The PDK used here is IHP SG13G2 with a modified .lib file: the timing, capacitance and power values were changed, while the .lef, .gds and wire RC files are unchanged. All results below are for the modified .lib, and differ from what the original PDK gives.

## src/rtl/spike_pkg.sv

```systemverilog
// spike_pkg -- shared definitions for the spike arbiter slice.
//   MODE_FIXED / MODE_RR : arbitration policy selectors for spike_arbiter.MODE
//   spike_state_t        : arbiter FSM state (IDLE = nothing offered, OFFER = event on address)
package spike_pkg;

    localparam int MODE_FIXED = 0;
    localparam int MODE_RR    = 1;

    typedef enum logic {
        ST_IDLE  = 1'b0,
        ST_OFFER = 1'b1
    } spike_state_t;

endpackage

```

## src/rtl/spike_prio_enc.sv

```systemverilog
// spike_prio_enc -- combinational wrapped first-set finder.
//   vec   : candidate vector, N_CH bits
//   start : index where the search begins (0 gives a plain lowest-index search)
//   found : at least one bit of vec is set
//   index : first set bit at or above start, wrapping through N_CH-1 back to 0
module spike_prio_enc #(
    parameter  int N_CH   = 16,
    localparam int ADDR_W = $clog2(N_CH)
) (
    input  logic [N_CH-1:0]   vec,
    input  logic [ADDR_W-1:0] start,
    output logic              found,
    output logic [ADDR_W-1:0] index
);

    // One spare bit so start + offset cannot overflow before the wrap.
    logic [ADDR_W:0] pos;

    always_comb begin
        found = 1'b0;
        index = '0;
        pos   = '0;
        for (int i = 0; i < N_CH; i++) begin
            pos = {1'b0, start} + (ADDR_W + 1)'(i);
            if (pos >= (ADDR_W + 1)'(N_CH)) begin
                pos = pos - (ADDR_W + 1)'(N_CH);
            end
            if (!found && vec[pos[ADDR_W-1:0]]) begin
                found = 1'b1;
                index = pos[ADDR_W-1:0];
            end
        end
    end

endmodule

```

## src/rtl/spike_arbiter.sv

```systemverilog
// spike_arbiter -- collects single-cycle spike events from N_CH channels and
// serialises them onto one address-event output.
//   clk, rst   : rising-edge clock, asynchronous active-high reset
//   spikes_in  : per-channel event strobes (one event per high cycle)
//   ack_in     : downstream takes the offered event this cycle
//   spike_out  : registered valid, an event is offered on address
//   address    : registered channel index of the offered event
//   acks_out   : registered one-hot acknowledge, one cycle after each handshake
//   ovf_out    : registered pulse, an event merged into an already pending one
//
// Handshake: an event transfers on every rising edge where spike_out and
// ack_in are both high. While spike_out is high and ack_in is low, address
// and spike_out hold unchanged. ack_in is ignored while spike_out is low.
module spike_arbiter
    import spike_pkg::*;
#(
    parameter  int N_CH   = 16,
    parameter  int MODE   = MODE_RR,
    localparam int ADDR_W = $clog2(N_CH)
) (
    input  logic              clk,
    input  logic              rst,
    input  logic [N_CH-1:0]   spikes_in,
    input  logic              ack_in,
    output logic              spike_out,
    output logic [ADDR_W-1:0] address,
    output logic [N_CH-1:0]   acks_out,
    output logic              ovf_out
);

    spike_state_t      state;
    logic [N_CH-1:0]   pend;
    logic [N_CH-1:0]   clr;
    logic [N_CH-1:0]   cand;
    logic [ADDR_W-1:0] ptr;
    logic [ADDR_W-1:0] ptr_next;
    logic [ADDR_W-1:0] start;
    logic [ADDR_W-1:0] win;
    logic              found;
    logic              handshake;

    assign handshake = (state == ST_OFFER) && ack_in;
    assign clr       = handshake ? (N_CH'(1) << address) : '0;

    // In IDLE clr is zero, so cand is simply the pending vector; in OFFER
    // after a handshake it excludes the channel just served.
    assign cand      = pend & ~clr;

    assign ptr_next  = (address == ADDR_W'(N_CH - 1)) ? '0 : address + 1'b1;

    // The search after a handshake must already use the advanced pointer,
    // otherwise back-to-back grants would start from the stale position.
    assign start     = (MODE == MODE_RR) ? (handshake ? ptr_next : ptr) : '0;

    spike_prio_enc #(
        .N_CH (N_CH)
    ) u_enc (
        .vec   (cand),
        .start (start),
        .found (found),
        .index (win)
    );

    always_ff @(posedge clk or posedge rst) begin
        if (rst) begin
            state     <= ST_IDLE;
            pend      <= '0;
            ptr       <= '0;
            spike_out <= 1'b0;
            address   <= '0;
            acks_out  <= '0;
            ovf_out   <= 1'b0;
        end else begin
            // A strobe landing on a bit cleared this cycle is a fresh event;
            // only a strobe on a bit that stays pending is lost.
            pend     <= cand | spikes_in;
            acks_out <= clr;
            ovf_out  <= |(spikes_in & cand);

            if (handshake) begin
                ptr <= ptr_next;
            end

            case (state)
                ST_IDLE: begin
                    if (found) begin
                        address   <= win;
                        spike_out <= 1'b1;
                        state     <= ST_OFFER;
                    end
                end
                ST_OFFER: begin
                    if (ack_in) begin
                        if (found) begin
                            address <= win;
                        end else begin
                            spike_out <= 1'b0;
                            state     <= ST_IDLE;
                        end
                    end
                end
                default: begin
                    spike_out <= 1'b0;
                    state     <= ST_IDLE;
                end
            endcase
        end
    end

endmodule

```

## config.mk

```make
export PLATFORM = ihp-sg13g2
export DESIGN_NAME = spike_arbiter
export DESIGN_NICKNAME = d
export VERILOG_FILES = /design/src/rtl/spike_pkg.sv /design/src/rtl/spike_prio_enc.sv /design/src/rtl/spike_arbiter.sv
export SDC_FILE = /design/constraint.sdc
export NUM_CORES = 1
export LEC_CHECK = 0
export ABC_AREA = 1
export BUFFER_PORTS_ARGS = -buffer_cell sg13g2_buf_2
export CORE_ASPECT_RATIO = 1.1
export CORE_MARGIN = 17
export CORE_UTILIZATION = 45
export DETAILED_ROUTE_END_ITERATION = 10
export LIB_FILES = /design/modified/sg13g2_stdcell_typ_1p20V_25C.lib
export PLACE_DENSITY_LB_ADDON = 0.25
export SYNTH_ARGS = -nofsm -noshare
export SYNTH_HDL_FRONTEND = slang
export SYNTH_HIERARCHICAL = 1
export SYNTH_SLANG_ARGS = --single-unit
```

## constraint.sdc

```tcl
create_clock -name clk -period 2.3 [get_ports clk]
set_clock_uncertainty 0.05 [all_clocks]
set_input_delay 0.23 -clock clk [delete_from_list [all_inputs] [get_ports clk]]
set_output_delay 0.23 -clock clk [all_outputs]
set_load 0.05 [all_outputs]
```

## ihp-sg13g2_excerpts/config.mk

```make
# Some lines of ihp-sg13g2/config.mk
# A value set with ?= is a default, which the design's own settings replace.
export DONT_USE_CELLS += \
sg13g2_lgcp_1 \
sg13g2_sighold \
sg13g2_slgcp_1 \
sg13g2_dfrbp_2
export IO_PLACER_V ?= Metal2
export IO_PLACER_H ?= Metal3
export CORE_MARGIN ?= 17.5
export PLACE_DENSITY ?= 0.65
export MIN_ROUTING_LAYER    ?= Metal2
export MAX_ROUTING_LAYER    ?= Metal5
```

## ihp-sg13g2_excerpts/tech.lef

```lef
# Some lines of ihp-sg13g2/lef/sg13g2_tech.lef
LAYER Metal1
  TYPE ROUTING ;
  DIRECTION HORIZONTAL ;
  PITCH 0.42 ;
  WIDTH 0.16 ;
END Metal1
LAYER Metal2
  TYPE ROUTING ;
  DIRECTION VERTICAL ;
  PITCH 0.48 ;
  WIDTH 0.20 ;
END Metal2
LAYER Metal3
  TYPE ROUTING ;
  DIRECTION HORIZONTAL ;
  PITCH 0.42 ;
  WIDTH 0.20 ;
END Metal3
LAYER Metal4
  TYPE ROUTING ;
  DIRECTION VERTICAL ;
  PITCH 0.48 ;
  WIDTH 0.20 ;
END Metal4
LAYER Metal5
  TYPE ROUTING ;
  DIRECTION HORIZONTAL ;
  PITCH 0.42 ;
  WIDTH 0.20 ;
END Metal5
# Some lines of ihp-sg13g2/lef/sg13g2_stdcell.lef
SITE CoreSite
  CLASS CORE ;
  SIZE 0.48 BY 3.78 ;
END CoreSite
```

## ihp-sg13g2_excerpts/setRC.tcl

```tcl
# Some lines of ihp-sg13g2/setRC.tcl
# Resistance in kohm and capacitance in pF, per um of wire. Final timing uses extracted values instead.
set_layer_rc -layer Metal2 -resistance 2.53519E-03 -capacitance 1.69121E-04
set_layer_rc -layer Metal3 -resistance 1.54329E-03 -capacitance 1.82832E-04
set_layer_rc -layer Metal4 -resistance 6.31424E-04 -capacitance 1.66454E-04
set_layer_rc -layer Metal5 -resistance 6.84051E-04 -capacitance 8.57431E-05
set_wire_rc -signal -resistance 2.07259E-03 -capacitance 1.73072E-04
set_wire_rc -clock -resistance 2.48603E-03 -capacitance 1.44812E-04
```

## ihp-sg13g2_excerpts/modified/cells.lib

```liberty
/* Modified .lib (not the original IHP SG13G2 values) */
/* Excerpt of the modified library that the flow read. It holds, for a selection of cell families,
   the type with the most instances after synthesis of the first run. It also covers part of the
   worst setup path after layout of the first run. Delay tables are given for some arcs of that
   path, cut to the rows and columns near its slews and loads. Of an arc's conditions, only those
   that set its delay on the path are kept. The other tables are samples, cut to their first index
   points. Everything else is left out. */
/* /design/modified/sg13g2_stdcell_typ_1p20V_25C.lib (modified) */
library (sg13g2_stdcell_typ_1p20V_25C) {
  delay_model : table_lookup;
  capacitive_load_unit (1,pf);
  leakage_power_unit : "1pW";
  time_unit : "1ns";
  voltage_unit : "1V";
  input_threshold_pct_fall : 50;
  input_threshold_pct_rise : 50;
  nom_voltage : 1.2;
  output_threshold_pct_fall : 50;
  output_threshold_pct_rise : 50;
  slew_lower_threshold_pct_fall : 20;
  slew_lower_threshold_pct_rise : 20;
  slew_upper_threshold_pct_fall : 80;
  slew_upper_threshold_pct_rise : 80;
  power_lut_template (POWER_7x7ds1) {
    variable_1 : input_transition_time;
    variable_2 : total_output_net_capacitance;
  }
  lu_table_template (TIMING_DELAY_7x7ds1) {
    variable_1 : input_net_transition;
    variable_2 : total_output_net_capacitance;
  }
  power_lut_template (passive_POWER_7x1ds1) {
    variable_1 : input_transition_time;
  }
  cell (sg13g2_a21oi_1) {
    area : 9.072;
    cell_leakage_power : 92.7264;
    pin (Y) {
      direction : "output";
      function : "!((A1*A2)+B1)";
      max_capacitance : 0.3;
      timing () {
        related_pin : "A1";
        timing_sense : negative_unate;
        timing_type : combinational;
        cell_rise (TIMING_DELAY_7x7ds1) {
          index_1 ("0.0186, 0.0966, 0.174");
          index_2 ("0.001, 0.0234");
          values ( \
            "0.0478484, 0.182277", \
            "0.0741008, 0.215385", \
            "0.0884713, 0.243221" \
          );
        }
      }
    }
    pin (A1) {
      direction : "input";
      capacitance : 0.00271253;
    }
    pin (A2) {
      direction : "input";
      capacitance : 0.00274454;
    }
    pin (B1) {
      direction : "input";
      capacitance : 0.00259046;
    }
  }
  cell (sg13g2_buf_2) {
    area : 9.072;
    pin (X) {
      direction : "output";
      function : "A";
      max_capacitance : 0.6;
      timing () {
        related_pin : "A";
        timing_sense : positive_unate;
        timing_type : combinational;
        cell_rise (TIMING_DELAY_7x7ds1) {
          index_1 ("0.0186, 0.0966");
          index_2 ("0.0468, 0.078, 0.1296");
          values ( \
            "0.129988, 0.175066, 0.249176", \
            "0.169665, 0.214693, 0.288751" \
          );
        }
      }
    }
    pin (A) {
      direction : "input";
      capacitance : 0.00206922;
    }
  }
  cell (sg13g2_buf_8) {
    area : 23.5872;
    cell_leakage_power : 547.225;
    pin (X) {
      direction : "output";
      function : "A";
      max_capacitance : 2.4;
    }
    pin (A) {
      direction : "input";
      capacitance : 0.00676697;
    }
  }
  cell (sg13g2_dfrbpq_1) {
    area : 48.9888;
    cell_leakage_power : 484.99;
    pin (Q) {
      direction : "output";
      function : "IQ";
      max_capacitance : 0.3;
    }
    pin (CLK) {
      direction : "input";
      capacitance : 0.00293586;
      internal_power () {
        rise_power (passive_POWER_7x1ds1) {
          index_1 ("0.0186, 0.0966");
          values ( \
            "0.0142504, 0.013752" \
          );
        }
      }
    }
    pin (D) {
      direction : "input";
      capacitance : 0.0015048;
    }
    pin (RESET_B) {
      direction : "input";
      capacitance : 0.00539186;
    }
    ff (IQ,IQN) {
      clear : "RESET_B'";
      clocked_on : "CLK";
      next_state : "D";
    }
  }
  cell (sg13g2_dfrbpq_2) {
    area : 50.8032;
    pin (Q) {
      direction : "output";
      function : "IQ";
      max_capacitance : 0.6;
      timing () {
        related_pin : "CLK";
        timing_sense : non_unate;
        timing_type : rising_edge;
        cell_rise (TIMING_DELAY_7x7ds1) {
          index_1 ("0.0186, 0.0966");
          index_2 ("0.001, 0.0468");
          values ( \
            "0.169154, 0.241637", \
            "0.207078, 0.279553" \
          );
        }
      }
    }
    pin (CLK) {
      direction : "input";
      capacitance : 0.0029458;
    }
    pin (D) {
      direction : "input";
      capacitance : 0.00150868;
    }
    pin (RESET_B) {
      direction : "input";
      capacitance : 0.00543856;
    }
    ff (IQ,IQN) {
      clear : "RESET_B'";
      clocked_on : "CLK";
      next_state : "D";
    }
  }
  cell (sg13g2_inv_1) {
    area : 5.4432;
    cell_leakage_power : 80.6441;
    pin (Y) {
      direction : "output";
      function : "!(A)";
      max_capacitance : 0.3;
      timing () {
        related_pin : "A";
        timing_sense : negative_unate;
        timing_type : combinational;
        cell_fall (TIMING_DELAY_7x7ds1) {
          index_1 ("0.0186, 0.0966, 0.174");
          index_2 ("0.001, 0.0234, 0.039");
          values ( \
            "0.0143163, 0.0519467, 0.0767578", \
            "0.0285726, 0.084852, 0.111947", \
            "0.0362929, 0.109364, 0.141244" \
          );
        }
      }
      internal_power () {
        related_pin : "A";
        rise_power (POWER_7x7ds1) {
          index_1 ("0.0186, 0.0966");
          index_2 ("0.001, 0.0234");
          values ( \
            "0.00179168, 0.00230399", \
            "0.00179115, 0.0020188" \
          );
        }
      }
    }
    pin (A) {
      direction : "input";
      capacitance : 0.00301082;
    }
  }
  cell (sg13g2_mux2_1) {
    area : 18.144;
    cell_leakage_power : 256.193;
    pin (X) {
      direction : "output";
      function : "(!S*A0)+(S*A1)";
      max_capacitance : 0.3;
      timing () {
        related_pin : "A0";
        timing_sense : positive_unate;
        timing_type : combinational;
        cell_rise (TIMING_DELAY_7x7ds1) {
          index_1 ("0.0186, 0.0966");
          index_2 ("0.001, 0.0234, 0.039");
          values ( \
            "0.0645429, 0.122237, 0.158501", \
            "0.0935559, 0.151521, 0.187865" \
          );
        }
      }
    }
    pin (A0) {
      direction : "input";
      capacitance : 0.00291958;
    }
    pin (A1) {
      direction : "input";
      capacitance : 0.00302884;
    }
    pin (S) {
      direction : "input";
      capacitance : 0.00530283;
    }
  }
  cell (sg13g2_nand2_1) {
    area : 7.2576;
    cell_leakage_power : 93.4324;
    pin (Y) {
      direction : "output";
      function : "!(A*B)";
      max_capacitance : 0.3;
      timing () {
        related_pin : "B";
        timing_sense : negative_unate;
        timing_type : combinational;
        cell_fall (TIMING_DELAY_7x7ds1) {
          index_1 ("0.0186, 0.0966");
          index_2 ("0.001, 0.0234, 0.039");
          values ( \
            "0.0291005, 0.106385, 0.159243", \
            "0.0495464, 0.137, 0.190508" \
          );
        }
      }
    }
    pin (A) {
      direction : "input";
      capacitance : 0.00225103;
    }
    pin (B) {
      direction : "input";
      capacitance : 0.00232293;
    }
  }
  cell (sg13g2_nor2_1) {
    area : 7.2576;
    cell_leakage_power : 78.7773;
    pin (Y) {
      direction : "output";
      function : "!(A+B)";
      max_capacitance : 0.3;
      internal_power () {
        related_pin : "B";
        rise_power (POWER_7x7ds1) {
          index_1 ("0.0186, 0.0966");
          index_2 ("0.001, 0.0234, 0.039");
          values ( \
            "0.00311319, 0.00369548, 0.00369898", \
            "0.00299693, 0.00334247, 0.00339197" \
          );
        }
      }
    }
    pin (A) {
      direction : "input";
      capacitance : 0.00310149;
    }
    pin (B) {
      direction : "input";
      capacitance : 0.00297744;
    }
  }
  cell (sg13g2_nor3_1) {
    area : 9.072;
    pin (Y) {
      direction : "output";
      function : "!(A+B+C)";
      max_capacitance : 0.3;
      timing () {
        related_pin : "B";
        timing_sense : negative_unate;
        timing_type : combinational;
        cell_fall (TIMING_DELAY_7x7ds1) {
          index_1 ("0.0186, 0.0966, 0.174");
          index_2 ("0.001, 0.0234");
          values ( \
            "0.0161425, 0.0453183", \
            "0.0327629, 0.0728149", \
            "0.0421177, 0.093636" \
          );
        }
      }
    }
    pin (A) {
      direction : "input";
      capacitance : 0.0030712;
    }
    pin (B) {
      direction : "input";
      capacitance : 0.00308271;
    }
    pin (C) {
      direction : "input";
      capacitance : 0.00295674;
    }
  }
  cell (sg13g2_o21ai_1) {
    area : 9.072;
    cell_leakage_power : 93.7136;
    pin (Y) {
      direction : "output";
      function : "!((A1+A2)*B1)";
      max_capacitance : 0.3;
      timing () {
        related_pin : "B1";
        timing_sense : negative_unate;
        timing_type : combinational;
        when : "(!A1 * A2)";
        cell_rise (TIMING_DELAY_7x7ds1) {
          index_1 ("0.0186, 0.0966");
          index_2 ("0.001, 0.0234");
          values ( \
            "0.0288324, 0.114249", \
            "0.0549912, 0.161982" \
          );
        }
      }
    }
    pin (A1) {
      direction : "input";
      capacitance : 0.00330412;
    }
    pin (A2) {
      direction : "input";
      capacitance : 0.00327379;
    }
    pin (B1) {
      direction : "input";
      capacitance : 0.00314544;
    }
  }
  cell (sg13g2_xnor2_1) {
    area : 14.5152;
    cell_leakage_power : 148.023;
    pin (Y) {
      direction : "output";
      function : "!(A^B)";
      max_capacitance : 0.3;
      timing () {
        related_pin : "A";
        timing_sense : non_unate;
        timing_type : combinational;
        cell_rise (TIMING_DELAY_7x7ds1) {
          index_1 ("0.0186, 0.0966, 0.174");
          index_2 ("0.001, 0.0234, 0.039");
          values ( \
            "0.0592917, 0.203192, 0.301218", \
            "0.0893122, 0.238255, 0.336678", \
            "0.107961, 0.26854, 0.367813" \
          );
        }
      }
    }
    pin (A) {
      direction : "input";
      capacitance : 0.00393525;
    }
    pin (B) {
      direction : "input";
      capacitance : 0.00356182;
    }
  }
}
```

The following results are with the modified .lib, not the original.
* Word-level counts from Yosys, hierarchy flattened
Cells that the tools add are included.
** Cells by class
- Add/subtract/negate cells :: 32
- Order comparisons :: 32
- Equal/unequal tests :: 4
- Shift operators :: 1
- Multiplexer cells :: 93
- Bitwise gates (word level) :: 5
- Reduce and logical (&&, ||, !) cells :: 33
** Operator list (number)
- 4-bit two-way mux :: 36
- 4-bit by 5-bit less-than comparator with 1-bit output (second input constant) :: 16
- 5-bit greater-or-equal comparator (second input constant) :: 15
- 1-bit binary-select mux with 4-bit select :: 16
- 4-bit by 1-bit subtractor with 4-bit output (second input constant) :: 16
- 4-bit by 4-bit adder with 5-bit output (second input constant) :: 8
- 1-bit two-way mux :: 37
- 16-bit bitwise AND :: 2
- 4-bit by 3-bit adder with 5-bit output (second input constant) :: 4
- 1-bit logical AND :: 16
- 16-bit two-way mux :: 1
- 16-bit inverter :: 1
- 16-bit OR :: 1
- 16-bit OR reduction :: 1
- 1-bit by 4-bit << shifter with 16-bit output (first input constant) :: 1
- 1-bit logical NOT :: 15
- 4-bit by 2-bit adder with 5-bit output (second input constant) :: 2
- 4-bit case mux with 2 select lines :: 1
- 2-bit != test (second input constant) :: 3
- 4-bit by 1-bit adder with 5-bit output (second input constant) :: 1
- 4-bit by 5-bit greater-or-equal comparator with 1-bit output (second input constant) :: 1
- 4-bit by 1-bit adder with 4-bit output (second input constant) :: 1
- 4-bit == test (second input constant) :: 1
- 1-bit case mux with 2 select lines :: 2
- 2 further kinds :: 2
** Word-level totals
- Register bits after elaboration :: 43
- Input bits :: 19
- Output and inout port bits :: 22
- Word-level logic and storage cells :: 207

* Longest topological paths before layout
Gate-level depths: netlist of the first run.
- Depth after elaboration :: 56
- Depth in mapped cells :: 30
- Depth with buffers taken out :: 28

* Cells and area by module
The synthesis of the first run kept the hierarchy.
** By module, submodules not included
- spike_arbiter :: instances 1, cells an instance 205, area an instance 3396.5 um^2, sequential area each 2106.5 um^2
- spike_prio_enc :: instances 1, cells an instance 333, area an instance 3046.4 um^2, sequential area each 0.0 um^2

* Worst setup path after synthesis of the first run
No wires, ideal clock.
- Path type :: flip-flop to flip-flop
- Start point :: register address[0]
- End point :: register address[0]
- Library setup time :: 0.133 ns
- Arrival :: 1.815 ns
- Data required time :: 2.117 ns
- Setup slack :: 0.302 ns
- Cell stages (with the launch flop) :: 22
- Buffers on the path :: 1
- Period minus slack after synthesis :: 1.998 ns
- Cell sequence :: dfrbpq_1 nand3_1 nand3_1 o21ai_1 buf_8 nor2_2 inv_2 nand2_2 inv_2 nor3_2 nor3_1 nor2_2 inv_1 nor4_2 nand3_1 nor4_2 nand3_1 nor4_1 nand2_1 inv_1 a21oi_2 o21ai_1
** On the way
- Longest elaborated chain between the ends :: 56
- Elaborated cells on any way between the ends :: 168
- Classes of those cells :: 32 x add/sub; 16 x order compare; 1 x eq/ne; 1 x shift; 86 x mux; 2 x bitwise; 30 x reduce/logical
** Ends and longest elaborated chain
- start, declared :: RTL line spike_arbiter.sv:26 : output logic [ADDR_W-1:0] address,
- start signal, assigned :: RTL line spike_arbiter.sv:87 : address <= win;
- start signal, assigned :: RTL line spike_arbiter.sv:95 : address <= win;
- 4-bit by 1-bit adder with 4-bit output / 4-bit == test (equally long branches) :: RTL line spike_arbiter.sv:49 : assign ptr_next = (address == ADDR_W'(N_CH - 1)) ? '0 : address + 1'b1;
- 4-bit two-way mux * :: RTL line spike_arbiter.sv:49
- 4-bit two-way mux * :: RTL line spike_arbiter.sv:53 : assign start = (MODE == MODE_RR) ? (handshake ? ptr_next : ptr) : '0;
- net start[2] :: RTL line spike_arbiter.sv:37 : logic [ADDR_W-1:0] start;
- branches (longest 49 deep; another with 4-bit by 1-bit adder with 5-bit output)
- 1-bit two-way mux * :: RTL line spike_prio_enc.sv:28 : if (!found && vec[pos[ADDR_W-1:0]]) begin
- net found :: RTL line spike_arbiter.sv:39 : logic found;
- 4-bit two-way mux * :: RTL line spike_arbiter.sv:86, spike_arbiter.sv:94
- 4-bit two-way mux :: RTL line spike_arbiter.sv:93 : if (ack_in) begin
- 4-bit case mux with 2 select lines * :: RTL line spike_arbiter.sv:84 : case (state)
Mark *: on every way through the listed nets, which the timed path passes. The select of a mux whose other input is x is not followed.
A chain may end at the register's enable or synchronous reset.

* Final worst setup path of the first run
- Start point :: register state
- End point :: register address[0]
** On the way
- Longest elaborated chain between the ends :: 55
- Elaborated cells on any way between the ends :: 167
- Classes of those cells :: 31 x add/sub; 16 x order compare; 1 x eq/ne; 85 x mux; 3 x bitwise; 31 x reduce/logical
** Ends and longest elaborated chain
- start, declared :: RTL line spike_arbiter.sv:31 : spike_state_t state;
- start signal, assigned :: RTL line spike_arbiter.sv:66 : state <= ST_IDLE;
- start signal, assigned :: RTL line spike_arbiter.sv:89 : state <= ST_OFFER;
- start signal, assigned :: RTL line spike_arbiter.sv:98 : state <= ST_IDLE;
- 1-bit logical AND * :: RTL line spike_arbiter.sv:42 : assign handshake = (state == ST_OFFER) && ack_in;
- 4-bit two-way mux * :: RTL line spike_arbiter.sv:53
- net start[2] :: RTL line spike_arbiter.sv:37
- branches (longest 49 deep; another with 4-bit by 1-bit adder with 5-bit output)
- 4-bit two-way mux * :: RTL line spike_prio_enc.sv:28
- net win[0] :: RTL line spike_arbiter.sv:38 : logic [ADDR_W-1:0] win;
- 4-bit two-way mux * :: RTL line spike_arbiter.sv:86, spike_arbiter.sv:94
- 4-bit two-way mux :: RTL line spike_arbiter.sv:93
- 4-bit case mux with 2 select lines * :: RTL line spike_arbiter.sv:84
Marked as above.

* Use of the excerpt's cells after synthesis of the first run
** Instances and area
- nor2_1 :: number 143, area of all instances 1037.8 um^2
- nor3_1 :: number 89, area of all instances 807.4 um^2
- inv_1 :: number 71, area of all instances 386.5 um^2
- dfrbpq_1 :: number 43, area of all instances 2106.5 um^2
- nand2_1 :: number 35, area of all instances 254.0 um^2
- o21ai_1 :: number 8, area of all instances 72.6 um^2
- xnor2_1 :: number 5, area of all instances 72.6 um^2
- buf_8 :: number 4, area of all instances 94.3 um^2
- a21oi_1 :: number 3, area of all instances 27.2 um^2
- mux2_1 :: number 1, area of all instances 18.1 um^2
- buf_2 :: number 1, area of all instances 9.1 um^2
- other types (17) :: number 135, area of all instances 1556.7 um^2
- total :: number 538, area of all instances 6442.9 um^2

* Worst setup path after layout of the first run, arc by arc
Extracted parasitics: loads include the wires, and delays are computed at the effective capacitance, not at the whole load.
** Launch
- Path type :: flip-flop to flip-flop
- Launch clock arrival :: 0.2249 ns
** Arcs
- dfrbpq_2 :: arc CLK to Q, edge in and out rise to rise, input wire delay 0.0000 ns, input slew 0.0504 ns, fanout 4, output load 0.0211 pF, cell delay 0.2163 ns
- inv_1 :: arc A to Y, edge in and out rise to fall, input wire delay 0.0003 ns, input slew 0.0556 ns, fanout 3, output load 0.0130 pF, cell delay 0.0460 ns
- nor2_2 :: arc B to Y, edge in and out fall to rise, input wire delay 0.0001 ns, input slew 0.0376 ns, fanout 7, output load 0.0272 pF, cell delay 0.0699 ns
- buf_1 :: arc A to X, edge in and out rise to rise, input wire delay 0.0004 ns, input slew 0.0748 ns, fanout 2, output load 0.0064 pF, cell delay 0.0922 ns
- nand3_1 :: arc C to Y, edge in and out rise to fall, input wire delay 0.0001 ns, input slew 0.0378 ns, fanout 1, output load 0.0053 pF, cell delay 0.0746 ns
- o21ai_1 :: arc B1 to Y, edge in and out fall to rise, input wire delay 0.0001 ns, input slew 0.0596 ns, fanout 1, output load 0.0033 pF, cell delay 0.0524 ns
- buf_2 :: arc A to X, edge in and out rise to rise, input wire delay 0.0000 ns, input slew 0.0759 ns, fanout 8, output load 0.0520 pF, cell delay 0.1661 ns
- nor2_2 :: arc A to Y, edge in and out rise to fall, input wire delay 0.0012 ns, input slew 0.1161 ns, fanout 2, output load 0.0141 pF, cell delay 0.0470 ns
- nor2_2 :: arc B to Y, edge in and out fall to rise, input wire delay 0.0002 ns, input slew 0.0297 ns, fanout 7, output load 0.0439 pF, cell delay 0.0966 ns
- inv_2 :: arc A to Y, edge in and out rise to fall, input wire delay 0.0004 ns, input slew 0.1138 ns, fanout 5, output load 0.0288 pF, cell delay 0.0645 ns
- nor2_2 :: arc A to Y, edge in and out fall to rise, input wire delay 0.0004 ns, input slew 0.0501 ns, fanout 2, output load 0.0078 pF, cell delay 0.0412 ns
- nor3_1 :: arc B to Y, edge in and out rise to fall, input wire delay 0.0000 ns, input slew 0.0299 ns, fanout 2, output load 0.0118 pF, cell delay 0.0332 ns
- (+4 left out)
- nor4_2 :: arc D to Y, edge in and out fall to rise, input wire delay 0.0002 ns, input slew 0.1096 ns, fanout 2, output load 0.0078 pF, cell delay 0.0773 ns
- nand3_1 :: arc A to Y, edge in and out rise to fall, input wire delay 0.0001 ns, input slew 0.0782 ns, fanout 2, output load 0.0145 pF, cell delay 0.1248 ns
- buf_2 :: arc A to X, edge in and out fall to fall, input wire delay 0.0002 ns, input slew 0.1189 ns, fanout 3, output load 0.0086 pF, cell delay 0.1181 ns
- nor2_1 :: arc B to Y, edge in and out fall to rise, input wire delay 0.0000 ns, input slew 0.0302 ns, fanout 3, output load 0.0104 pF, cell delay 0.0562 ns
- nand2_2 :: arc A to Y, edge in and out rise to fall, input wire delay 0.0001 ns, input slew 0.0606 ns, fanout 2, output load 0.0065 pF, cell delay 0.0435 ns
- nand2_1 :: arc A to Y, edge in and out fall to rise, input wire delay 0.0000 ns, input slew 0.0318 ns, fanout 1, output load 0.0089 pF, cell delay 0.0416 ns
- nor2_1 :: arc A to Y, edge in and out rise to fall, input wire delay 0.0002 ns, input slew 0.0397 ns, fanout 1, output load 0.0085 pF, cell delay 0.0302 ns
- nor2_1 :: arc B to Y, edge in and out fall to rise, input wire delay 0.0001 ns, input slew 0.0285 ns, fanout 1, output load 0.0040 pF, cell delay 0.0332 ns
- nor2b_1 :: arc A to Y, edge in and out rise to fall, input wire delay 0.0000 ns, input slew 0.0304 ns, fanout 1, output load 0.0042 pF, cell delay 0.0194 ns
- inv_1 :: arc A to Y, edge in and out fall to rise, input wire delay 0.0000 ns, input slew 0.0160 ns, fanout 1, output load 0.0057 pF, cell delay 0.0240 ns
- nand2_1 :: arc B to Y, edge in and out rise to fall, input wire delay 0.0001 ns, input slew 0.0214 ns, fanout 1, output load 0.0037 pF, cell delay 0.0393 ns
- o21ai_1 :: arc B1 to Y, edge in and out fall to rise, input wire delay 0.0000 ns, input slew 0.0452 ns, fanout 1, output load 0.0022 pF, cell delay 0.0427 ns
** End of the path
- Arrival :: 2.1959 ns
- Data required time :: 2.3407 ns
- Setup slack :: 0.1449 ns

The following results are with the modified .lib, not the original.
==> summary.txt, run 1 <==
Run status
  – Status: completed

Timing
  – Period utilisation layout: 93.7%
  – Pins over their fanout limit: 0
  – Tmin final: 2160 ps
  – Worst hold slack: 105 ps
  – Slew @ Worst Pin: 273 ps
  – Setup WS post-layout: around 140 ps
  – Fmax: approximately 460 MHz
  – Post-route setup TNS: 0 ps
  – Fin. Hold Viols: 0
  – Setup violators final: 0
  – Slew HR: between 80% and 90%
  – Max Slew Vio Count: 0

Layout
  – Most frequent cells in the layout: 142 x nor2_1, 89 x nor3_1, 76 x inv_1
  – Share of post-route cells with drive strength above 1: a little over a fifth
  – Post-route cell area: between 6000 and 7000 um^2
  – Antenna cells: 0
  – Most common cell after layout, fill and taps aside: nor2_1
  – Fin nets: 635
  – Area Growth Syn to Fin: 8.53%

Power
  – Logic pwr share: 58.5%
  – Clock network power share: between 8 and 9%
  – Leak Pwr: between 500 and 600 nW
  – Flop pwr share: 32.6%
  – Max VDD drop: 5.61 mV
  – Pwr/cell area: around 660 nW/um^2
  – Sw power: between 1.5 and 2 mW
  – Int Pwr: about 2.8 mW
  – Switching share of power: about two fifths

Global route
  – Most crowded layer after global routing: Metal2
  – Initial antenna violation count: 0
  – Gr usage total: 7.75%
  – Global route overflow: 0
  – Metal4 GRT Util: less than 1%
  – Largest net degree at the start of global routing: 9
  – Global Route Metal2 Usage: around a fifth
  – First-pass GRT wire length: between 20000 and 25000 um
  – Grt Metal3 use: between 10% and 20%
  – Vias in the first global route: 3479

Synth
  – Synth cell types: 28
  – Synthesized area: approximately 6400 um^2
  – Yosys Warn Count: 4
  – Syn_area_per_cell: between 10 and 15 um^2
  – Sequential share of the synthesized area: approximately a third
  – Cell taking the most area after synthesis: dfrbpq_1
  – Area contributors post-synth: dfrbpq_1 33%, nor2_1 16%, nor3_1 13%, nor2_2 7.4%, inv_1 6.0%
  – Mapped Cells: roughly 540
  – Yosys reg bits: 43
  – Share of the synthesized area in the top cell type: roughly a third
  – Syn_nets: between 500 and 600

Worst setup path
  – WP data arrival: between 2000 and 2500 ps
  – Reg-to-reg setup timing slack: about 140 ps
  – Crit path required time: between 2000 and 2500 ps
  – Crit-path max FO: 8
  – Crit path launch type: register
  – CP endpoint kind: register
  – Crit path kind: reg2reg

Clocking
  – # clock sinks: 43
  – Post-CTS Hold Fix Bufs: 0
  – H-tree depth: 3
  – Total CTS buffers: 9
  – TritonCTS clock tree: done
  – Worst-Skew Late Latency: ~220 ps
  – Worst-case clock buffer depth: 2
  – CTS clk-pin slew, worst paths: ~50 ps
  – Root Buffer: buf_4

Routing
  – Vias: ~3700
  – DR iter-0 viols: about 210
  – Vias per cell: 5.91
  – DR DRC count: 0
  – Pre-antenna DRT Iters: 4
  – Wire per inst: ~22 um
  – Final WL: about 14000 um
  – Post-route ant nets: 0

Floorplan
  – Num rows: 32
  – IO Pins: between 40 and 50
  – Initial Utilization: ~47%
  – Die width: ~150 um
  – Tap cells: 0
  – Die ar.: ~24000 um^2
  – Core Area: around 14000 um^2
  – Die height: between 150 and 200 um

Placement
  – Buffers added on ports: 40
  – Post-Place Worst Slack: -6.93 ps
  – Placed inst area: 6740 um^2
  – Post-DP HPWL: 11300 um
  – Final RePlAce weighted congestion: approximately 0.5

Job
  – Max Cap Viol: 0

Min path
  – Worst hold path class: in2reg
==> what timing repair did <==
action,4_1_cts,5_1_grt
setup endpoints to repair,0,6
gates resized for setup,0,10
setup buffers,0,8
==> final timing paths <==
path	start	endpoint	depth (start not counted)
max in group asynchronous	rst	address[0]	4
min reg2reg	spike_out	spike_out	2
min in group asynchronous	rst	pend[6]	2
max reg2reg	state	address[0]	27
min	spikes_in[12]	pend[12]	3
max	state	address[0]	27
==> cell usage after synthesis (all sizes together) <==
cell type / instances
a21oi: 4
inv: 80
nor2b: 12
o21ai: 8
xnor2: 5
mux2: 1
buf: 11
dfrbpq: 43
nor2: 187
nand2: 41
nor4: 6
nand2b: 18
nand3b: 3
nor3: 98
nand4: 1
nand3: 19
a22oi: 1
==> area by class of cell <==
cell class	count	area [um^2]
multi-input cells	404	3600
fillers	871	6770
inverters	80	466
repair buffers	78	653
clock buffers	9	131
flip-flops and latches	43	2110
clock inverters	5	27.2
==> cells by family (layout without fill, tap and decap cells) <==
logic type / Yosys count / in the layout / share of synthesized area (%)
DFF: 43 / 43 / 32.7
and+or+nand+nor: 385 / 385 / 52.3
muxes: 1 / 1 / 0.282
xor gates and xnor gates: 5 / 5 / 1.13
AOI/OAI and AO/OA: 13 / 13 / 1.94
buffers and inverters: 91 / 172 / 11.6
==> state kept, by name, indices dropped and copies added (netlist names) <==
signal     count
acks_out      16
ptr            4
ovf_out        1
state          1
address        4
spike_out      1
pend          16
==> critical path, stage by stage (launching register included) <==
cell,delay (ps)
dfrbpq_2,220
inv_1,50
nor2_2,70
buf_1,90
nand3_1,70
o21ai_1,50
buf_2,170
nor2_2,50
nor2_2,100
inv_2,60
nor2_2,40
nor3_1,30
nor2_2,50
nand2_2,80
nor4_2,70
nand3_1,120
nor4_2,80
nand3_1,120
buf_2,120
nor2_1,60
nand2_2,40
nand2_1,40
nor2_1,30
nor2_1,30
nor2b_1,20
inv_1,20
nand2_1,40
o21ai_1,40
==> power by group through the flow <==
stage / registers, mW / clock network [mW] / logic (mW)
global placement: 1.52 / 0 / 2.62
floorplan: 1.60 / 0 / 2.14
detailed placement: 1.52 / 0 / 2.63
global route: 1.52 / 0.455 / 2.98
CTS: 1.50 / 0.421 / 2.64
finish: 1.51 / 0.415 / 2.72
==> stage by stage <==
step / utilization (%) / std cells / power (mW)
detailed placement: 49.0 / 597 / 4.15
floorplan: - / 538 / 3.74
global route: 50.8 / 619 / 4.95
CTS: 50.2 / 611 / 4.56
finish: 50.8 / 619 / 4.64
global placement: 49.0 / 597 / 4.14
==> layer usage <==
layer | part of all wire [%] | wire [um]
Metal2 | 52 | 7060
Metal3 | 42 | 5660
Metal4 | 6.4 | 867
Metal5 | 0 | 0
No activity file was read; power rests on OpenSTA's default activity.
==> run 2, diff against run 1 <==
--- a/config.mk
+++ b/config.mk
@@ -10,7 +10,9 @@
 export CORE_ASPECT_RATIO = 1.1
 export CORE_MARGIN = 17
 export CORE_UTILIZATION = 45
+export CTS_CLUSTER_DIAMETER = 200
 export DETAILED_ROUTE_END_ITERATION = 10
+export HOLD_SLACK_MARGIN = 0.15
 export LIB_FILES = /design/modified/sg13g2_stdcell_typ_1p20V_25C.lib
 export PLACE_DENSITY_LB_ADDON = 0.25
 export SYNTH_ARGS = -nofsm -noshare
==> constraint.sdc (replaced) <==
create_clock -name clk -period 2.3 [get_ports clk]
set_clock_uncertainty 0.05 [all_clocks]
set_input_delay 0.345 -clock clk [delete_from_list [all_inputs] [get_ports clk]]
set_output_delay 0.345 -clock clk [all_outputs]
set_load 0.05 [all_outputs]
The following results are with the modified .lib, not the original.
==> run 2 against run 1 <==
Global-route usage increased by 0.088 points; final cell count up 5.8%; via count grew 2.2%; maximum frequency increased by 4.3%.
==> summary.txt, run 2 (synthesis gave the netlist of run 1 again) <==
Run status
  – Status: completed (unchanged)

Timing
  – Tmin final: 2070 ps (was 2160 ps)
  – Setup violators final: 0 (unchanged)
  – Setup WS post-layout: 233 ps (was 145 ps)
  – Slew HR: 89.6% (was 89.1%)
  – Fin. Hold Viols: 0 (unchanged)
  – Fmax: 484 MHz (was 464 MHz)
  – Period utilisation layout: 89.9% (was 93.7%)
  – Pins over their fanout limit: 0 (unchanged)
  – Slew @ Worst Pin: 260 ps (was 273 ps)
  – Max Slew Vio Count: 0 (unchanged)
  – Post-route setup TNS: 0 ps (unchanged)
  – Unrepaired setup endpoints after global routing: yes

Power
  – Clock network power share: 8.3% (was 8.9%)
  – Sw power: 1.85 mW (was 1.83 mW)
  – Leak Pwr: 552 nW (was 574 nW)
  – Logic pwr share: 60.9% (was 58.5%)
  – Switching share of power: 37.8% (was 39.4%)
  – Flop pwr share: 30.9% (was 32.6%)
  – Pwr/cell area: 670 nW/um^2 (was 664 nW/um^2)
  – Int Pwr: 3.04 mW (was 2.81 mW)
  – Max VDD drop: 8.49 mV (was 5.61 mV)
  – Tot Pwr: 4.88 mW (was 4.64 mW)

Worst setup path
  – Crit path required time: 2340 ps (about the same)
  – Slowest-stage cell, CP: dfrbpq_1 (was dfrbpq_2)
  – CP Cell Sequence: nor2_1 -> nand3b_1 -> o21ai_1 -> buf_2 -> buf_2 -> nor2_1 -> nor2_1 -> nor2_1 -> nor2_1 -> nor2_1 -> nor3_1 -> nor2_2 -> inv_1 -> nor4_2 -> nand3_1 -> nor4_2 -> nand3_1 -> buf_1 -> nor4_2 -> buf_1 -> nand3_1 -> nand3_1 -> nand2_1 -> o21ai_1
  – FF-to-FF End: address[2] (was address[0])
  – Crit path kind: reg2reg (unchanged)
  – Reg2Reg Launch Point: address[1] (was state)
  – Worst path max stage delay: 240 ps (was 220 ps)
  – WP data arrival: 2110 ps (was 2200 ps)
  – Crit path launch type: register (unchanged)
  – FF-to-FF path depth: 24 (was 27)
  – Reg-to-reg setup timing slack: 230 ps (was 140 ps)
  – Crit-path max FO: 8 (unchanged)
  – Worst path most repeated cell: nor2_1 (was nor2_2)
  – CP endpoint kind: register (unchanged)

Routing
  – DR DRC count: 0 (unchanged)
  – DR iter-0 viols: 283 (was 205)
  – Vias: 3741 (was 3661)
  – Vias per cell: 5.71 (was 5.91)
  – Wire per inst: 20.4 um (was 22.0 um)
  – Pre-antenna DRT Iters: 5 (was 4)
  – Final WL: 13300 um (was 13600 um)
  – Post-route ant nets: 0 (unchanged)

Global route
  – Global Route Metal2 Usage: 20.1% (was 20.2%)
  – Initial antenna violation count: 0 (unchanged)
  – Most crowded layer after global routing: Metal2 (unchanged)
  – Largest net degree at the start of global routing: 9 (unchanged)
  – First-pass GRT wire length: 21700 um (was 21400 um)
  – Vias in the first global route: 3664 (was 3479)
  – Metal4 GRT Util: 0.493% (was 0.322%)
  – Grt Metal3 use: 11.7% (was 11.4%)
  – Global route overflow: 0 (unchanged)
  – Gr usage total: 7.84% (was 7.75%)

Placement
  – Post-DP HPWL: 11500 um (was 11300 um)
  – Post-Place Cells: 634 (was 597)
  – Post-Place Worst Slack: -57.1 ps (was -6.93 ps)
  – Buffers added on ports: 40 (unchanged)
  – Final RePlAce weighted congestion: 0.454 (was 0.488)

Layout
  – Share of post-route cells with drive strength above 1: 20.8% (was 21.2%)
  – Area Growth Syn to Fin: 13.1% (was 8.53%)
  – Post-Layout Cell Count: 655 (was 619)
  – Multi-input gate area: 3610 um^2 (was 3600 um^2)
  – Fin nets: 671 (was 635)
  – Largest regs: acks_out (16), pend (16) (unchanged)
  – Layout Utilization: 52.9% (was 50.8%)
  – Most frequent cells in the layout: 142 x nor2_1, 89 x nor3_1, 76 x inv_1 (unchanged)
  – Most common cell after layout, fill and taps aside: nor2_1 (unchanged)
  – Storage cell area: 2110 um^2 (about the same)
  – Filler Cell Count: 856 (was 871)
  – Antenna cells: 0 (unchanged)

Floorplan
  – Tap cells: 0 (unchanged)
  – Initial Utilization: 46.8% (unchanged)
  – Core Area: 13800 um^2 (unchanged)
  – Die width: 148 um (unchanged)
  – IO Pins: 41 (unchanged)
  – Die height: 159 um (unchanged)
  – Die ar.: 23600 um^2 (unchanged)
  – Num rows: 32 (unchanged)

Min path
  – Worst hold path class: in2reg (unchanged)
  – Worst Hold Path EP: pend[12] (unchanged)
  – Hold path cells: 3 (unchanged)
  – Worst hold start: spikes_in[12] (unchanged)

Clocking
  – # clock sinks: 43 (unchanged)
  – Worst-case clock buffer depth: 2 (unchanged)
  – Total CTS buffers: 9 (unchanged)
  – Worst-Skew Late Latency: 230 ps (was 220 ps)
  – H-tree depth: 3 (unchanged)
  – TritonCTS clock tree: done (unchanged)
  – CTS clk-pin slew, worst paths: 40 ps (was 50 ps)
  – Post-CTS Hold Fix Bufs: 0 (unchanged)
  – Root Buffer: buf_4 (unchanged)

Job
  – Max Cap Viol: 0 (unchanged)
run 2: cell types whose count changed in the layout (fill, tap and decap cells not counted), sizes merged:
cell and delta:
buf +36
run 2: worst max-delay path by stage:
stage / slack [ps] / to / from / depth (start not counted)
after floorplan: 300 / address[0] / address[0] / 21
final: 230 / address[2] / address[1] / 24
after global placement: 10 / address[0] / ack_in / 26
after CTS: 120 / address[1] / state / 24
after detailed placement: -60 / address[1] / ack_in / 25
after global routing: -10 / address[3] / state / 22
run 2: power groups by stage:
| stage | clock [mW] | combinational, mW | sequential, mW |
|---|---|---|---|
| 6_report | 0.404 | 2.97 | 1.51 |
| 5_1_grt | 0.445 | 3.28 | 1.51 |
| 4_1_cts | 0.412 | 2.89 | 1.50 |
| 3_5_place_dp | 0 | 2.88 | 1.52 |
| 3_3_place_gp | 0 | 2.85 | 1.52 |
| 2_1_floorplan | 0 | 2.14 | 1.60 |
run 2: through the flow:
| step | hold slack [ps] | instance area [um^2] |
|---|---|---|
| 2_1_floorplan | 235 | 6440 |
| 3_3_place_gp | 226 | 7030 |
| 3_5_place_dp | 234 | 7030 |
| 4_1_cts | 214 | 7180 |
| 5_1_grt | 197 | 7280 |
| 6_report | 220 | 7280 |
run 2: final cells by class:
cell class                      instances  area share, %
Timing Repair Buffer                  114           13.0
Clock buffer                            9           1.79
Multi-Input combinational cell        404           49.5
Sequential cell                        43           29.0
Clock inverter                          5          0.374
Inverter                               80           6.40
run 2: worst max-delay path: cells and delay by family (launching register included):
family                 cells  cell delay (ps)
AOI/OAI and AO/OA          2              160
DFF                        1              240
and+or+nand+nor           17             1020
buffers and inverters      5              450
run 2: what timing repair did:
action / CTS / global route
setup buffers: 0 / 7
setup endpoints to repair: 0 / 6
gates resized for setup: 0 / 10
run 2: layer usage:
metal	share of wire, %	wire length [um]
Metal5	0	0
Metal4	8.0	1060
Metal3	41	5530
Metal2	51	6750
==> run 3, diff against run 2 <==
--- a/config.mk
+++ b/config.mk
@@ -10,11 +10,13 @@
 export CORE_ASPECT_RATIO = 1.1
 export CORE_MARGIN = 17
 export CORE_UTILIZATION = 45
+export CTS_BUF_LIST = sg13g2_buf_16
 export CTS_CLUSTER_DIAMETER = 200
 export DETAILED_ROUTE_END_ITERATION = 10
 export HOLD_SLACK_MARGIN = 0.15
 export LIB_FILES = /design/modified/sg13g2_stdcell_typ_1p20V_25C.lib
 export PLACE_DENSITY_LB_ADDON = 0.25
+export RECOVER_POWER = 100
 export SYNTH_ARGS = -nofsm -noshare
 export SYNTH_HDL_FRONTEND = slang
 export SYNTH_HIERARCHICAL = 1
==> constraint.sdc (replaced) <==
create_clock -name clk -period 2.43 [get_ports clk]
set_clock_uncertainty 0.05 [all_clocks]
set_input_delay 0.3645 -clock clk [delete_from_list [all_inputs] [get_ports clk]]
set_output_delay 0.3645 -clock clk [all_outputs]
set_load 0.05 [all_outputs]
The following results are with the modified .lib, not the original.
==> run 3 against run 2 <==
Via count down 4.8%; final area down 2.7%; first-iteration DRC count down 21%; count of clock-buffer cells in the layout unchanged; register-to-register slack better by 50 ps; clock power rose to 2.7 times the previous value; total power up 2.6%; critical path type is now in2reg; worst hold slack better by 10 ps; sequential cell count unchanged.
==> summary.txt, run 3 (synthesis gave the netlist of run 1 again) <==
Worst setup path
  – Crit path kind: in2reg (was reg2reg)
  – Slowest-stage cell, CP: buf_2 (was dfrbpq_1)
  – Crit path launch type: input port (was register)
  – WP data arrival: 2190 ps (was 2110 ps)
  – CP endpoint kind: register (unchanged)
  – Worst path max stage delay: 180 ps (was 240 ps)
  – Crit-path max FO: 8 (unchanged)
  – FF-to-FF path depth: 25 (was 24)
  – Crit path required time: 2410 ps (was 2340 ps)

Timing
  – Pins over their fanout limit: 0 (unchanged)
  – Setup WS post-layout: 222 ps (was 233 ps)
  – Setup violators final: 0 (unchanged)
  – Unrepaired setup endpoints after global routing: no (was yes)
  – Max Slew Vio Count: 0 (unchanged)
  – Post-route setup TNS: 0 ps (unchanged)
  – Fin. Hold Viols: 0 (unchanged)
  – Period utilisation layout: between 90% and 100%
  – Slew HR: 90.4% (was 89.6%)
  – Slew @ Worst Pin: 241 ps (was 260 ps)
  – Fmax: 453 MHz
  – Tmin final: 2210 ps

Routing
  – Pre-antenna DRT Iters: 4 (was 5)
  – Post-route ant nets: 0 (unchanged)
  – DR iter-0 viols: 223 (was 283)
  – Wire per inst: 21.6 um (was 20.4 um)
  – Vias per cell: 5.83 (was 5.71)
  – Final WL: 13200 um (was 13300 um)
  – DR DRC count: 0 (unchanged)
  – Vias: 3562 (was 3741)

Layout
  – Area Growth Syn to Fin: 10.0% (was 13.1%)
  – Antenna cells: 0 (unchanged)
  – Fin nets: 627 (was 671)
  – Most common cell after layout, fill and taps aside: nor2_1 (unchanged)
  – Most frequent cells in the layout: 158 x nor2_1, 89 x nor3_1, 76 x inv_1 (was 142 x nor2_1, 89 x nor3_1, 76 x inv_1)
  – Largest regs: acks_out (16), pend (16) (unchanged)
  – Share of post-route cells with drive strength above 1: 13.9% (was 20.8%)
  – Filler Cell Count: 870 (was 856)

Global route
  – Global route overflow: 0 (unchanged)
  – Vias in the first global route: 3545 (was 3664)
  – Initial antenna violation count: 0 (unchanged)
  – Largest net degree at the start of global routing: 9 (unchanged)
  – First-pass GRT wire length: 21300 um (was 21700 um)
  – Gr usage total: 7.76% (was 7.84%)

Placement
  – Post-Place Worst Slack: 32.8 ps (was -57.1 ps)
  – Final RePlAce weighted congestion: 0.478 (was 0.454)
  – Post-DP HPWL: 11200 um (was 11500 um)
  – Buffers added on ports: 40 (unchanged)

Floorplan
  – Num rows: 32 (unchanged)
  – Die width: 148 um (unchanged)
  – IO Pins: 41 (unchanged)
  – Die ar.: 23600 um^2 (unchanged)
  – Die height: 159 um (unchanged)
  – Tap cells: 0 (unchanged)
  – Initial Utilization: 46.8% (unchanged)
  – Core Area: 13800 um^2 (unchanged)

Power
  – Sw power: 1.74 mW (was 1.85 mW)
  – Int Pwr: 3.27 mW (was 3.04 mW)
  – Leak Pwr: 565 nW (was 552 nW)
  – Switching share of power: 34.7% (was 37.8%)
  – Flop pwr share: 28.6% (was 30.9%)
  – Max VDD drop: 12.2 mV (was 8.49 mV)
  – Pwr/cell area: 707 nW/um^2 (was 670 nW/um^2)
  – Logic pwr share: 49.7% (was 60.9%)
  – Clock network power share: 21.7% (was 8.3%)

Clocking
  – # clock sinks: 43 (unchanged)
  – TritonCTS clock tree: done (unchanged)
  – Worst-case clock buffer depth: 2 (unchanged)
  – H-tree depth: 3 (unchanged)
  – Worst-Skew Late Latency: 160 ps (was 230 ps)
  – CTS clk-pin slew, worst paths: 20 ps (was 40 ps)
  – Root Buffer: buf_16 (was buf_4)
  – Total CTS buffers: 9 (unchanged)

Job
  – Max Cap Viol: 0 (unchanged)

Min path
  – Worst hold path class: reg2reg (was in2reg)
  – Hold path cells: 2 (was 3)

Run status
  – Status: completed (unchanged)
[run 3: cell count changes in the layout (fill, tap and decap cells not counted), moves of 9 or more]
cell    before  now
buf_16       0    9
buf_1       63   49
buf_4       11    1
nor2_1     142  158
nor2_2      45   29
buf_2       48   20
[run 3: metrics by stage]
stage / total power, mW / cell area (um^2) / hold slack, ps / util, % / instances
2_1_floorplan: 3.54 / 6440 / 235 / - / 538
3_3_place_gp: 3.92 / 6740 / 240 / 49.0 / 597
3_5_place_dp: 3.93 / 6740 / 224 / 49.0 / 597
4_1_cts: 5.03 / 7180 / 232 / 52.2 / 611
5_1_grt: 5.30 / 7090 / 247 / 51.5 / 611
6_report: 5.01 / 7090 / 230 / 51.5 / 611
[run 3: area by class of cell]
| cell class | instances | area [um^2] | area share, % |
|---|---|---|---|
| Multi-Input combinational cell | 404 | 3530 | 49.8 |
| Sequential cell | 43 | 2110 | 29.7 |
| Timing Repair Buffer | 70 | 552 | 7.78 |
| Inverter | 80 | 466 | 6.58 |
| Clock buffer | 9 | 408 | 5.76 |
| Clock inverter | 5 | 27.2 | 0.384 |
[run 3: timing repair]
item                                    CTS  global route
hold buffers                              0             0
endpoints found under the setup margin    0             4
resized for setup                         0             4
setup buffers                             0             0
[run 3: worst paths after layout]
check	endpoint	slack [ps]	startpoint
max	address[1]	220	ack_in
min	spike_out	230	spike_out
max reg2reg	address[1]	280	address[0]
min reg2reg	spike_out	230	spike_out
max in group asynchronous	acks_out[8]	1390	rst
min in group asynchronous	pend[15]	440	rst
[run 3: power groups by stage]
| stage | registers, mW | logic, mW | clock network (mW) |
|---|---|---|---|
| 6_report | 1.43 | 2.49 | 1.09 |
| 5_1_grt | 1.44 | 2.73 | 1.12 |
| 3_5_place_dp | 1.44 | 2.49 | 0 |
| 2_1_floorplan | 1.52 | 2.02 | 0 |
| 4_1_cts | 1.43 | 2.49 | 1.10 |
| 3_3_place_gp | 1.44 | 2.47 | 0 |
[run 3: metal layers]
layer	global-route usage [%]	routed length, um
Metal2	20.1	6910
Metal5	0	4
Metal4	0.284	644
Metal3	11.6	5630
[run 3: critical path, delay by kind of cell]
family                 cells  cell delay [ps]
AND/OR/NAND/NOR           17             1100
buffers and inverters      7              560
AO/OA/AOI/OAI              2              160
